[src/rtl/poly_coef_bank.sv]
// poly_coef_bank: double-buffered coefficient store for a Horner-form polynomial
// estimator. Coefficients are written into a shadow bank at any time. A commit
// copies the shadow bank into the active bank, but only while the block is idle.
// On rd_start the active bank is streamed from the highest index down to index 0.
//
// Stream handshake: a beat transfers on a rising edge where coef_valid and
// coef_ready are both high. While coef_valid is high, coef_out, coef_idx and
// coef_last hold steady until that beat transfers. coef_valid never depends
// combinationally on coef_ready.
module poly_coef_bank #(
    parameter int G_POLY_ORDER = 5,
    parameter int G_CWIDTH     = 24,
    localparam int N           = G_POLY_ORDER + 1,
    localparam int AW          = (N > 1) ? $clog2(N) : 1
) (
    input  logic                clk,
    input  logic                reset,
    input  logic                enable,
    input  logic                wr_en,
    input  logic [AW-1:0]       wr_addr,
    input  logic [G_CWIDTH-1:0] wr_data,
    input  logic                commit,
    output logic                commit_pending,
    input  logic                rd_start,
    output logic [G_CWIDTH-1:0] coef_out,
    output logic [AW-1:0]       coef_idx,
    output logic                coef_valid,
    input  logic                coef_ready,
    output logic                coef_last,
    output logic                busy,
    output logic [1:0]          dbg_state
);

    localparam logic [AW-1:0] LAST_IDX = AW'(N - 1);

    typedef enum logic [1:0] {
        ST_IDLE   = 2'd0,
        ST_ARMED  = 2'd1,
        ST_STREAM = 2'd2
    } state_t;

    state_t              state_q, state_d;
    logic [AW-1:0]       coef_idx_q, coef_idx_d;
    logic                pending_q, pending_d;
    logic [G_CWIDTH-1:0] shadow_q [N];
    logic [G_CWIDTH-1:0] shadow_d [N];
    logic [G_CWIDTH-1:0] active_q [N];
    logic [G_CWIDTH-1:0] active_d [N];
    logic                swap;
    logic                beat_done;
    logic                wr_hit;

    // The swap fires in IDLE whenever a commit is pending; enable low blocks it.
    assign swap      = enable && (state_q == ST_IDLE) && pending_q;
    assign beat_done = (state_q == ST_STREAM) && coef_ready;
    assign wr_hit    = wr_en && (wr_addr <= LAST_IDX);

    // State register plus all datapath flops; reset clears everything.
    always_ff @(posedge clk) begin
        if (reset) begin
            state_q    <= ST_IDLE;
            coef_idx_q <= '0;
            pending_q  <= 1'b0;
            for (int i = 0; i < N; i++) begin
                shadow_q[i] <= '0;
                active_q[i] <= '0;
            end
        end else begin
            state_q    <= state_d;
            coef_idx_q <= coef_idx_d;
            pending_q  <= pending_d;
            for (int i = 0; i < N; i++) begin
                shadow_q[i] <= shadow_d[i];
                active_q[i] <= active_d[i];
            end
        end
    end

    // Next-state logic: enable low abandons everything and parks in IDLE.
    always_comb begin
        state_d = state_q;
        if (!enable) begin
            state_d = ST_IDLE;
        end else begin
            case (state_q)
                ST_IDLE: begin
                    // A pending swap takes priority; a simultaneous rd_start waits one cycle in ARMED.
                    if (pending_q) begin
                        if (rd_start) state_d = ST_ARMED;
                    end else if (rd_start) begin
                        state_d = ST_STREAM;
                    end
                end
                ST_ARMED:  state_d = ST_STREAM;
                ST_STREAM: begin
                    if (beat_done && (coef_idx_q == '0)) state_d = ST_IDLE;
                end
                default:   state_d = ST_IDLE;
            endcase
        end
    end

    // Datapath: index counter, commit flag, shadow writes and the bank swap.
    always_comb begin
        coef_idx_d = coef_idx_q;
        pending_d  = pending_q;
        for (int i = 0; i < N; i++) begin
            shadow_d[i] = shadow_q[i];
            active_d[i] = active_q[i];
        end

        // Shadow writes are accepted in every state, even with enable low.
        if (wr_hit) shadow_d[wr_addr] = wr_data;

        // Swap copies the registered shadow, so a write issued alongside commit is already in it.
        if (swap) begin
            for (int i = 0; i < N; i++) active_d[i] = shadow_q[i];
        end

        // A fresh commit re-arms even on the swap edge; otherwise the swap clears it.
        if (commit)    pending_d = 1'b1;
        else if (swap) pending_d = 1'b0;

        if (!enable) begin
            coef_idx_d = '0;
        end else begin
            case (state_q)
                ST_IDLE: begin
                    if (!pending_q && rd_start) coef_idx_d = LAST_IDX;
                end
                ST_ARMED:  coef_idx_d = LAST_IDX;
                ST_STREAM: begin
                    if (beat_done) coef_idx_d = (coef_idx_q == '0) ? '0 : coef_idx_q - 1'b1;
                end
                default:   coef_idx_d = '0;
            endcase
        end
    end

    // Outputs are decoded from registered state only.
    always_comb begin
        coef_valid     = (state_q == ST_STREAM);
        coef_out       = coef_valid ? active_q[coef_idx_q] : '0;
        coef_idx       = coef_idx_q;
        coef_last      = coef_valid && (coef_idx_q == '0);
        busy           = (state_q != ST_IDLE);
        commit_pending = pending_q;
        dbg_state      = state_q;
    end

endmodule
[config.mk]
export PLATFORM = asap7
export DESIGN_NAME = poly_coef_bank
export DESIGN_NICKNAME = d
export VERILOG_FILES = /design/src/rtl/poly_coef_bank.sv
export SDC_FILE = /design/constraint.sdc
export NUM_CORES = 1
export LEC_CHECK = 0
export CAP_MARGIN = 20
export CORE_UTILIZATION = 40
export CORNER = WC
export DETAILED_ROUTE_END_ITERATION = 8
export DONT_BUFFER_PORTS = 1
export MAX_ROUTING_LAYER = M5
export PLACE_DENSITY = 0.66
export SLEW_MARGIN = 20
export SYNTH_ARGS = -nofsm -noshare
export SYNTH_HDL_FRONTEND = slang
export SYNTH_SLANG_ARGS = --single-unit
[constraint.sdc]
# times in ps, capacitances in fF
create_clock -name clk -period 851 [get_ports clk]
set_input_delay 42.55 -clock clk [delete_from_list [all_inputs] [get_ports clk]]
set_output_delay 42.55 -clock clk [all_outputs]
set_load 0.5 [all_outputs]
# After elaboration in Yosys (flattened, before gate mapping)
# Memories as Yosys holds them, arrays and structs flattened. A register that Yosys moved wholly into a read port is not among the register bits.
# Cells that the tools add are included.
dict set report classes {
  n_reduce_logical 17
  order_cmp 3
  eq_ne 7
  n_mul 0
  addsub 1
  shifts 0
  n_bitwise 14
  n_div 0
  muxes 34
}
# cell n
set ops {}
lappend ops {{$mux 24} 14}
lappend ops {{$mux 144} 2}
lappend ops {{$bwmux 144} 1}
lappend ops {{$demux 24 s3} 1}
lappend ops {{$mux 3} 5}
lappend ops {{$or 1x1->1} 12}
lappend ops {{$pmux 3 s3} 1}
lappend ops {{$logic_and 1x1->1} 8}
lappend ops {{$mux 2} 4}
lappend ops {{$ne 2x1->1 const B} 3}
lappend ops {{$pmux 2 s3} 1}
lappend ops {{$reduce_and 2->1} 3}
lappend ops {{$mux 1} 5}
lappend ops {{$ge 4x4->1 const B} 1}
lappend ops {{$lt 4x1->1 const B} 1}
lappend ops {{$not 3->4} 1}
lappend ops {{$reduce_bool 2->1} 2}
lappend ops {{$le 3x3->1 const B} 1}
lappend ops {{$logic_not 3->1} 1}
lappend ops {{$sub 3x1->3 const B} 1}
lappend ops {{$eq 2x1->1 const B} 1}
lappend ops {{$eq 2x2->1 const B} 1}
lappend ops {{$logic_not 2->1} 1}
lappend ops {{$ne 2x2->1 const B} 1}
lappend ops {{4 further kinds} 4}
dict set report word_totals {
  ff_bits 6
  mem_bits_ro 0
  elab_cells 81
  inputBits 34
  latch_bits 0
  mem_count 2
  ram_bits 288
  out_inout_bits 33
}
# name words word_bits read_ports rd_ports_with_merged_regs wr line_no
set memory_table {}
lappend memory_table {active_q 6 24 1 1 6 47} ;# logic [G_CWIDTH-1:0] active_q [N];
lappend memory_table {shadow_q 6 24 6 0 6 45} ;# logic [G_CWIDTH-1:0] shadow_q [N];

# Depth between registers and ports, before layout
# Gate-level depths: netlist (run 1).
dict set report logic_depth {
  word_depth 8
  ltp_mapped 8
  depth_no_buf 4
}

# Least setup slack after synthesis (run 1)
# No wires, ideal clock.
dict set report synth_path {
  path_type {register -> output}
  from {register with a tool-made name}
  to {output port coef_out[3]}
  path_stages_with_launch 9
  t_required_ps 808.4
  n_path_buf 4
  setup_slack_ps 468.7
  arrival_time_ps 339.8
  path_cell_list {DFFHQNx1 > BUFx3 > BUFx6f > BUFx3 > NOR2x1 > AO21x1 > AO21x1 > AO32x1 > BUFx2}
}
# element line_no
set synth_lines {}
lappend synth_lines {{end: declaration} 25} ;# output logic [G_CWIDTH-1:0] coef_out,

==> impl_metrics.toml, run 1 <==
[timing]
fin_skew_ps = 12.0
setup_viol = 0
slew_headroom_pct = 24.5
fin_ws_ps = 234
min_period_ps = 617
drv_slew = 0
period_share_pct = 72.5
hold_viol_final = 0
fmax_mhz = 1620
tns_ps = 0
rsz0062_at_grt = "false"
tightestPinTransition_ps = 241

[worst_setup_path]
critical_path_buf_inv_count = 2
crit_path_max_incr_delay_ps = 161
r2r-start = "dbg_state[0]"
crit_chain = "BUFx12f -> BUFx6f -> OA211x2 -> AO21x1 -> AO32x1"
reg2reg_depth = 8
path_max_fanout = 44
rrSetupSlack_ps = 262
endpoint_kind = "output port"
reg2reg_to = "commit_pending"
crit_family = "flip-flops"
start_kind = "register"
worstPathArrival_ps = 574
worstPathRequired_ps = 808
cp_slowest_cell = "DFFHQNx3"
critPathKind = "register to output port"

[die]
die-area_um2 = 549
die_x_um = 23.4
io_pins = 67
core.rowCount = 79
coreArea_um2 = 456
initial_core_util_pct = 40.3
die_h_um = 23.4

[run_status]
outcome = "completed"

[synthesis]
syn_area_per_cell_um2 = 0.142
yosysSeqAreaShare_pct = 47.1
yosysWarningCount = 3
syn-num-nets = 1332
ys_ff_latch = 297
synth_area_um2 = 184
syn_inst = 1298
yosysUniqueCellTypes = 26

[detailed_routing]
wirelength_mm = 3.21
wl_per_cell_um = 2.41
num_vias = 10600
dr.pass1.iters = 4
detailroute.wirelength.m3_mm = 1.57
viasPerCell = 7.98
ant_nets = 0
drc_errors = 0
wl_m2_mm = 1.37
drt_iter0_markers = 243
m4_length_um = 211

[clock_tree]
cts.clk_slew.worst_paths_ps = 24
cts_buffers = 17
post-cts-setup-buffers = 0
clock_path_buffers = 3
cts_root_buf = "BUFx8"
cts_tree = "done"
cts.sink_count = 297
htreeDepth = 1
clk_latency_ps = 121

[global_route]
grt-ovfl-total = 0
grt_pass1_vias = 9555
grt_pass1_wl_mm = 5.04
grt_max_degree = 76
track_usage_pct = 8.95

[place]
place_congestion = 0.551
dpl.hpwl_mm = 1.81
portBuffers = 0
dpl_worst_slack_ps = 316

[power]
cellPowerDensity_mw_per_mm2 = 3430
p_leak_uw = 2.38
ir_drop_v = 0.00234

[layout]
drive_gt1_share_pct = 28.5
diodes = 0
nNetsFinal = 1198
area_growth_pct = 1.16
layout_commonest_cell = "DFFHQNx1"
fillerInstances = 2001
layout_common_cells = "295 x DFFHQNx1, 219 x NAND2x1, 171 x OA211x2"

[worst_hold_path]
min_path_cells = 2
min_path_type = "input port to register"
holdPathEnd = "active_q[4][0]"
hold_path_startpoint = "enable"

[run]
cap_violations = 0
## synthesized netlist by cell type
master | number | area share [%]
NOR2x1 | 26 | 1.2
OA221x2 | 1 | 0.13
BUFx4f | 5 | 0.32
BUFx2 | 241 | 9.6
AO32x1 | 24 | 1.5
OA211x2 | 171 | 11
BUFx12f | 6 | 0.86
NAND2x1 | 219 | 10
AOI21x1 | 1 | 0.063
INVx3 | 1 | 0.040
OAI21x1 | 2 | 0.13
OR2x2 | 1 | 0.048
OAI22x1 | 145 | 11
BUFx3 | 19 | 0.90
OA21x2 | 1 | 0.055
OR4x1 | 3 | 0.17
AO21x1 | 54 | 2.6
INVx1 | 62 | 1.5
AND5x1 | 1 | 0.063
AND3x1 | 7 | 0.33
AND2x2 | 2 | 0.095
NAND2x2 | 2 | 0.16
DFFHQNx1 | 297 | 47
AND3x2 | 1 | 0.055
BUFx6f | 3 | 0.24
OR3x1 | 3 | 0.14
## worst reg2reg max path, stage by stage, from the launching register on
cell and delay [ps]:
DFFHQNx1 125, NAND2x2 32, NOR2x1 34, AO21x2 110, BUFx5 145, OAI22x1 48
BUFx2 39, BUFx2 27, BUFx2 27
## metrics by stage
| step | power (µW) | utilization [%] | cell area (µm²) | hold slack [ps] | cells |
|---|---|---|---|---|---|
| 3_5_place_dp | 398 | 37.0 | 169 | 35.5 | 1200 |
| 4_1_cts | 638 | 40.0 | 183 | 2.09 | 1316 |
| 2_1_floorplan | 403 | - | 184 | 34.5 | 1298 |
| 5_1_grt | 653 | 40.8 | 186 | 1.46 | 1332 |
| 3_3_place_gp | 397 | 36.9 | 168 | 35.6 | 1198 |
| 6_report | 638 | 40.8 | 186 | 6.41 | 1332 |
## sequential cells by signal, indices dropped and copies added (netlist names), named ones only
signal	count
shadow_q	144
coef_idx	3
active_q	144
dbg_state	2
commit_pending	1
## worst max-delay path by stage
stage                 startpoint               to  slack, ps  cells after the start
floorplan               register      coef_out[3]        469                      8
global placement        register     coef_out[16]        309                      5
detailed placement  dbg_state[1]  active_q[2][15]        316                      5
CTS                     register      coef_out[5]        192                      4
global route            register     coef_out[13]        211                      6
finish                  register     coef_out[16]        234                      5
## routing by layer
metal / vias up / share of wire [%] / track usage (%)
M7: - / 0 / -
M6: 0 / 0 / -
M5: 0 / 1.9 / 0.855
M4: 58 / 6.6 / 1.58
M3: 410 / 49 / 14.1
M2: 6080 / 43 / 16.7
M1: 4082 / - / -
## area by class of cell
type                       instances  area, µm²  area share [%]
clock inverter                     5      0.758           0.408
sequential                       297       86.7            46.6
tap                              158       4.61            2.48
timing repair buffer             121       12.0            6.43
multi-input combinational        664       72.7            39.1
clock buffer                      24       6.50            3.50
inverter                          63       2.84            1.53
## repair_timing
action / 4_1_cts / 5_1_grt
hold buffers: 87 / 2
resized for setup: 0 / 0
endpoints found under the hold margin: 168 / 14
## power breakdown
part	internal (µW)	total, µW	leakage (µW)	switching, µW
clock network	129	242	0.150	113
registers	337	345	0.761	7.38
logic	20.6	50.6	1.47	28.4
## cells by family after synthesis
logic type / share of synthesized area [%]
buffers and inverters: 13.4
DFF: 47.1
AOI/OAI and AO/OA: 26.8
and+or+nand+nor: 12.7
No activity file was read; power rests on OpenSTA's default activity.
==> inputs of run 2 (changes only) <==
- clock period: 851 -> 600 ps (I/O delays scaled with it)
==> run 2 against run 1 <==
Clock skew fell by 1.6 ps. Via count is 1.2% lower. Sequential share of layout area shrank 0.13 points. Largest power group unchanged.
==> impl_metrics.toml, run 2 (synthesis gave the netlist of run 1 again) <==
[run_status]
outcome = "completed"

[clock_tree]
cts.clk_slew.worst_paths_ps = 27
clk_latency_ps = 120
cts_root_buf = "BUFx8"
clock_path_buffers = 3
cts_buffers = 16
cts_resized = 0
cts.sink_count = 297
cts_tree = "done"
htreeDepth = 1

[global_route]
grt_max_degree = 103
track_usage_pct = 8.97
grt_pass1_wl_mm = 5.05
grt-ovfl-total = 0
grt_pass1_vias = 9689

[die]
die_h_um = 23.4
coreArea_um2 = 456
die_x_um = 23.4
die-area_um2 = 549
initial_core_util_pct = 40.3
io_pins = 67
core.rowCount = 79

[power]
p_leak_uw = 2.36
cellPowerDensity_mw_per_mm2 = 4740
ir_drop_v = 0.00445

[worst_setup_path]
start_kind = "register"
critPathKind = "register to output port"
worstPathArrival_ps = 526
crit_path_max_incr_delay_ps = 123
path_max_fanout = 24
worstPathRequired_ps = 570
endpoint_kind = "output port"
reg2reg_depth = 5
crit_chain = "INVx3 -> AND2x2 -> AND3x2 -> AO32x1"
cp_slowest_cell = "DFFHQNx1"

[detailed_routing]
wl_m2_mm = 1.34
top_layer = "M5"
wl_per_cell_um = 2.37
ant_nets = 0
wirelength_mm = 3.22
dr.pass1.iters = 4
drt_iter0_markers = 260
m4_length_um = 223
num_vias = 10500
viasPerCell = 7.74
drc_errors = 0
detailroute.wirelength.m3_mm = 1.59

[timing]
drv_slew = 0
fmax_mhz = 1800
setup_viol = 0
period_share_pct = 92.7
tns_ps = 0
rsz0062_at_grt = "false"
tightestPinTransition_ps = 239
min_period_ps = 556
holdWs_ps = 1.64
slew_headroom_pct = 25.2
fin_skew_ps = 10.4
hold_viol_final = 0

[layout]
area_growth_pct = 1.44
drive_gt1_share_pct = 30.0
layout_commonest_cell = "DFFHQNx1"
multi_input_area_um2 = 72.7
nNetsFinal = 1224
layout_common_cells = "295 x DFFHQNx1, 219 x NAND2x1, 171 x OA211x2"
fillerInstances = 2026
seq_area_um2 = 86.7
diodes = 0
postLayoutCellArea_um2 = 187

[worst_hold_path]
min_path_cells = 3
min_path_type = "input port to register"

[place]
dpl.hpwl_mm = 1.76
placed_area_um2 = 169
place_congestion = 0.556
portBuffers = 0

[run]
cap_violations = 0
==> run 2: timing repair <==
| item | CTS | global route |
|---|---|---|
| setup buffers | 0 | 1 |
| hold endpoints to repair | 163 | 7 |
| hold buffers | 112 | 2 |
| setup endpoints to repair | 0 | 3 |
==> run 2: worst paths after layout <==
kind | slack [ps] | startpoint | end
worst max-delay path | 44 | dbg_state[1] | coef_out[14]
worst min-delay path | 2 | wr_data[23] | shadow_q[0][23]
worst max register to register | 111 | dbg_state[1] | active_q[4][13]
worst min register to register | 70 | shadow_q[3][17] | active_q[3][17]
==> run 2: area by class of cell <==
| cell class | count | area share, % |
|---|---|---|
| clock buffer | 27 | 3.46 |
| sequential | 297 | 46.5 |
| inverter | 63 | 1.52 |
| multi-input combinational | 664 | 39.0 |
| tap | 158 | 2.47 |
| timing repair buffer | 148 | 7.12 |
==> run 2: critical path: cells and delay by family, from the launching register on <==
kind            cells  cell delay [ps]
flops               1              123
simple gates        2              159
compound gates      1               75
buf+inv             1               39
==> run 2: stage by stage <==
| step | std cells | utilization [%] | setup WS (ps) | power, µW |
|---|---|---|---|---|
| 2_1_floorplan | 1298 | - | 230 | 570 |
| 3_3_place_gp | 1205 | 37.1 | 136 | 563 |
| 3_5_place_dp | 1205 | 37.1 | 135 | 563 |
| 4_1_cts | 1344 | 40.3 | 18.9 | 887 |
| 5_1_grt | 1357 | 40.9 | 25.1 | 904 |
| 6_report | 1357 | 40.9 | 44.1 | 884 |
==> run 2: report_power, final <==
group | switching [µW] | internal [µW]
clock | 150 | 172
combinational | 41.5 | 30.0
sequential | 9.65 | 478
==> run 2: routing by layer <==
| layer | GRT usage (%) | vias to the layer above |
|---|---|---|
| M1 | - | 4133 |
| M2 | 16.5 | 5928 |
| M3 | 14.2 | 383 |
| M4 | 1.76 | 57 |
| M5 | 0.906 | 0 |
| M6 | - | 0 |
| M7 | - | - |
==> inputs of run 3 (changes only) <==
- BUFFER_PORTS_ARGS: unset -> -buffer_cell BUFx2_ASAP7_75t_R
- CTS_BUF_LIST: unset -> BUFx16f_ASAP7_75t_R
- DONT_BUFFER_PORTS: 1 -> unset
- PLACE_DENSITY: 0.66 -> 0.67
==> run 3 against run 2 <==
Clock-buffer cell count decreased by 9. Cell area is 0.83% lower. Maximum frequency fell by 0.78%. Register-to-register slack improved by 12 ps. Via count rose by 2.0%. Worst setup slack worse by 4.4 ps. Clock skew down 0.85 ps. Cell count is 1.1% lower. Largest cell class unchanged. Highest routed layer unchanged.
==> impl_metrics.toml, run 3 (synthesis gave the netlist of run 1 again) <==
[global_route]
grt-ovfl-total = 0
grt_max_degree = 105
track_usage_pct = 9.00
grt_pass1_wl_mm = 5.09
grt_pass1_vias = 9586

[die]
die_h_um = 23.4
die-area_um2 = 549
io_pins = 67
initial_core_util_pct = 40.3
coreArea_um2 = 456
die_x_um = 23.4
core.rowCount = 79

[worst_hold_path]
min_path_type = "input port to register"

[timing]
period_share_pct = 93.4
tns_ps = 0
fmax_mhz = 1780
fin_skew_ps = 9.54
holdWs_ps = 8.89
tightestPinTransition_ps = 232
setup_viol = 0
hold_viol_final = 0
slew_headroom_pct = 27.4
rsz0062_at_grt = "false"
min_period_ps = 560
drv_slew = 0

[worst_setup_path]
crit_chain = "INVx3 -> AND2x2 -> AND3x2 -> AO32x1 -> BUFx2"
worstPathRequired_ps = 570
endpoint_kind = "output port"
cp_slowest_cell = "DFFHQNx1"
crit_family = "simple AND/OR/NAND/NOR gates"
critPathKind = "register to output port"
path_max_fanout = 24
crit_path_max_incr_delay_ps = 122
start_kind = "register"
worstPathArrival_ps = 530
critical_path_buf_inv_count = 2

[layout]
diodes = 0
fillerInstances = 2015
seq_area_um2 = 86.7
drive_gt1_share_pct = 29.0
area_growth_pct = 0.603
postLayoutCellArea_um2 = 185
final_core_utilization_pct = 40.6
layout_commonest_cell = "DFFHQNx1"
layout_common_cells = "295 x DFFHQNx1, 219 x NAND2x1, 171 x OA211x2"
multi_input_area_um2 = 72.7
nNetsFinal = 1209

[detailed_routing]
wl_per_cell_um = 2.41
viasPerCell = 7.98
drt_iter0_markers = 291
m4_length_um = 191
wirelength_mm = 3.23
ant_nets = 0
wl_m2_mm = 1.41
drc_errors = 0
detailroute.wirelength.m3_mm = 1.57
top_layer = "M5"
num_vias = 10700
dr.pass1.iters = 4

[power]
ir_drop_v = 0.00303
cellPowerDensity_mw_per_mm2 = 4770
p_leak_uw = 2.34

[clock_tree]
cts_buffers = 17
cts.clk_slew.worst_paths_ps = 22
cts_root_buf = "BUFx16f"
post-cts-setup-buffers = 0
clock_path_buffers = 3
htreeDepth = 1
cts.sink_count = 297
cts_tree = "done"
clk_latency_ps = 96

[place]
placed_area_um2 = 175
place_congestion = 0.559
portBuffers = 66
dpl.hpwl_mm = 1.90

[run_status]
outcome = "completed"

[run]
cap_violations = 0
==> run 3: cell count changes in the layout (fill, tap and decap cells not counted), moves of 2 or more <==
cell     previous run  this run
BUFx10              2         0
BUFx12f             7         5
BUFx16f            14        18
BUFx2             122       107
BUFx4f              5         0
BUFx5               9         6
BUFx6f              3         6
BUFx8               3         0
INVx1              60        62
INVx2               0         4
INVx3               3         5
==> run 3: what timing repair did <==
action	CTS	global route
endpoints found under the hold margin	141	0
hold buffers	29	0
gates resized for setup	0	0
==> run 3: final timing paths <==
check	start	end	slack [ps]	cells after the start
worst min register to register	shadow_q[2][1]	active_q[2][1]	73	1
worst min-delay path	coef_ready	coef_idx[0]	9	3
worst max register to register	dbg_state[1]	active_q[3][13]	123	5
worst max-delay path	dbg_state[1]	coef_out[7]	40	5
==> run 3: area by class of cell <==
| class | instances | share of cell area, % |
|---|---|---|
| multi-input combinational | 664 | 39.3 |
| timing repair buffer | 132 | 6.23 |
| clock inverter | 10 | 0.481 |
| clock buffer | 18 | 3.12 |
| inverter | 63 | 1.54 |
| tap | 158 | 2.49 |
| sequential | 297 | 46.8 |
==> run 3: tightest hold or removal path, cell delays in order <==
cell     delay, ps
BUFx2           26
AOI21x1         16
OA211x2         50
==> run 3: metrics by stage <==
step / setup slack (ps) / power, µW / std cells
final: 39.7 / 882 / 1342
after detailed placement: 133 / 572 / 1279
after CTS: 39.8 / 886 / 1336
after global routing: 30.4 / 903 / 1342
after floorplan: 230 / 570 / 1298
after global placement: 142 / 572 / 1279
==> run 3: power breakdown <==
group          total [µW]  switching [µW]  leakage, µW  internal (µW)
registers             489            9.72        0.761            479
clock network         322             155        0.137            166
logic                71.1            41.6         1.44           28.1
==> run 3: routing by layer <==
layer	vias up	track usage, %
M7	-	-
M6	0	-
M5	0	0.986
M4	54	1.03
M3	453	13.9
M2	6101	17.6
M1	4103	-
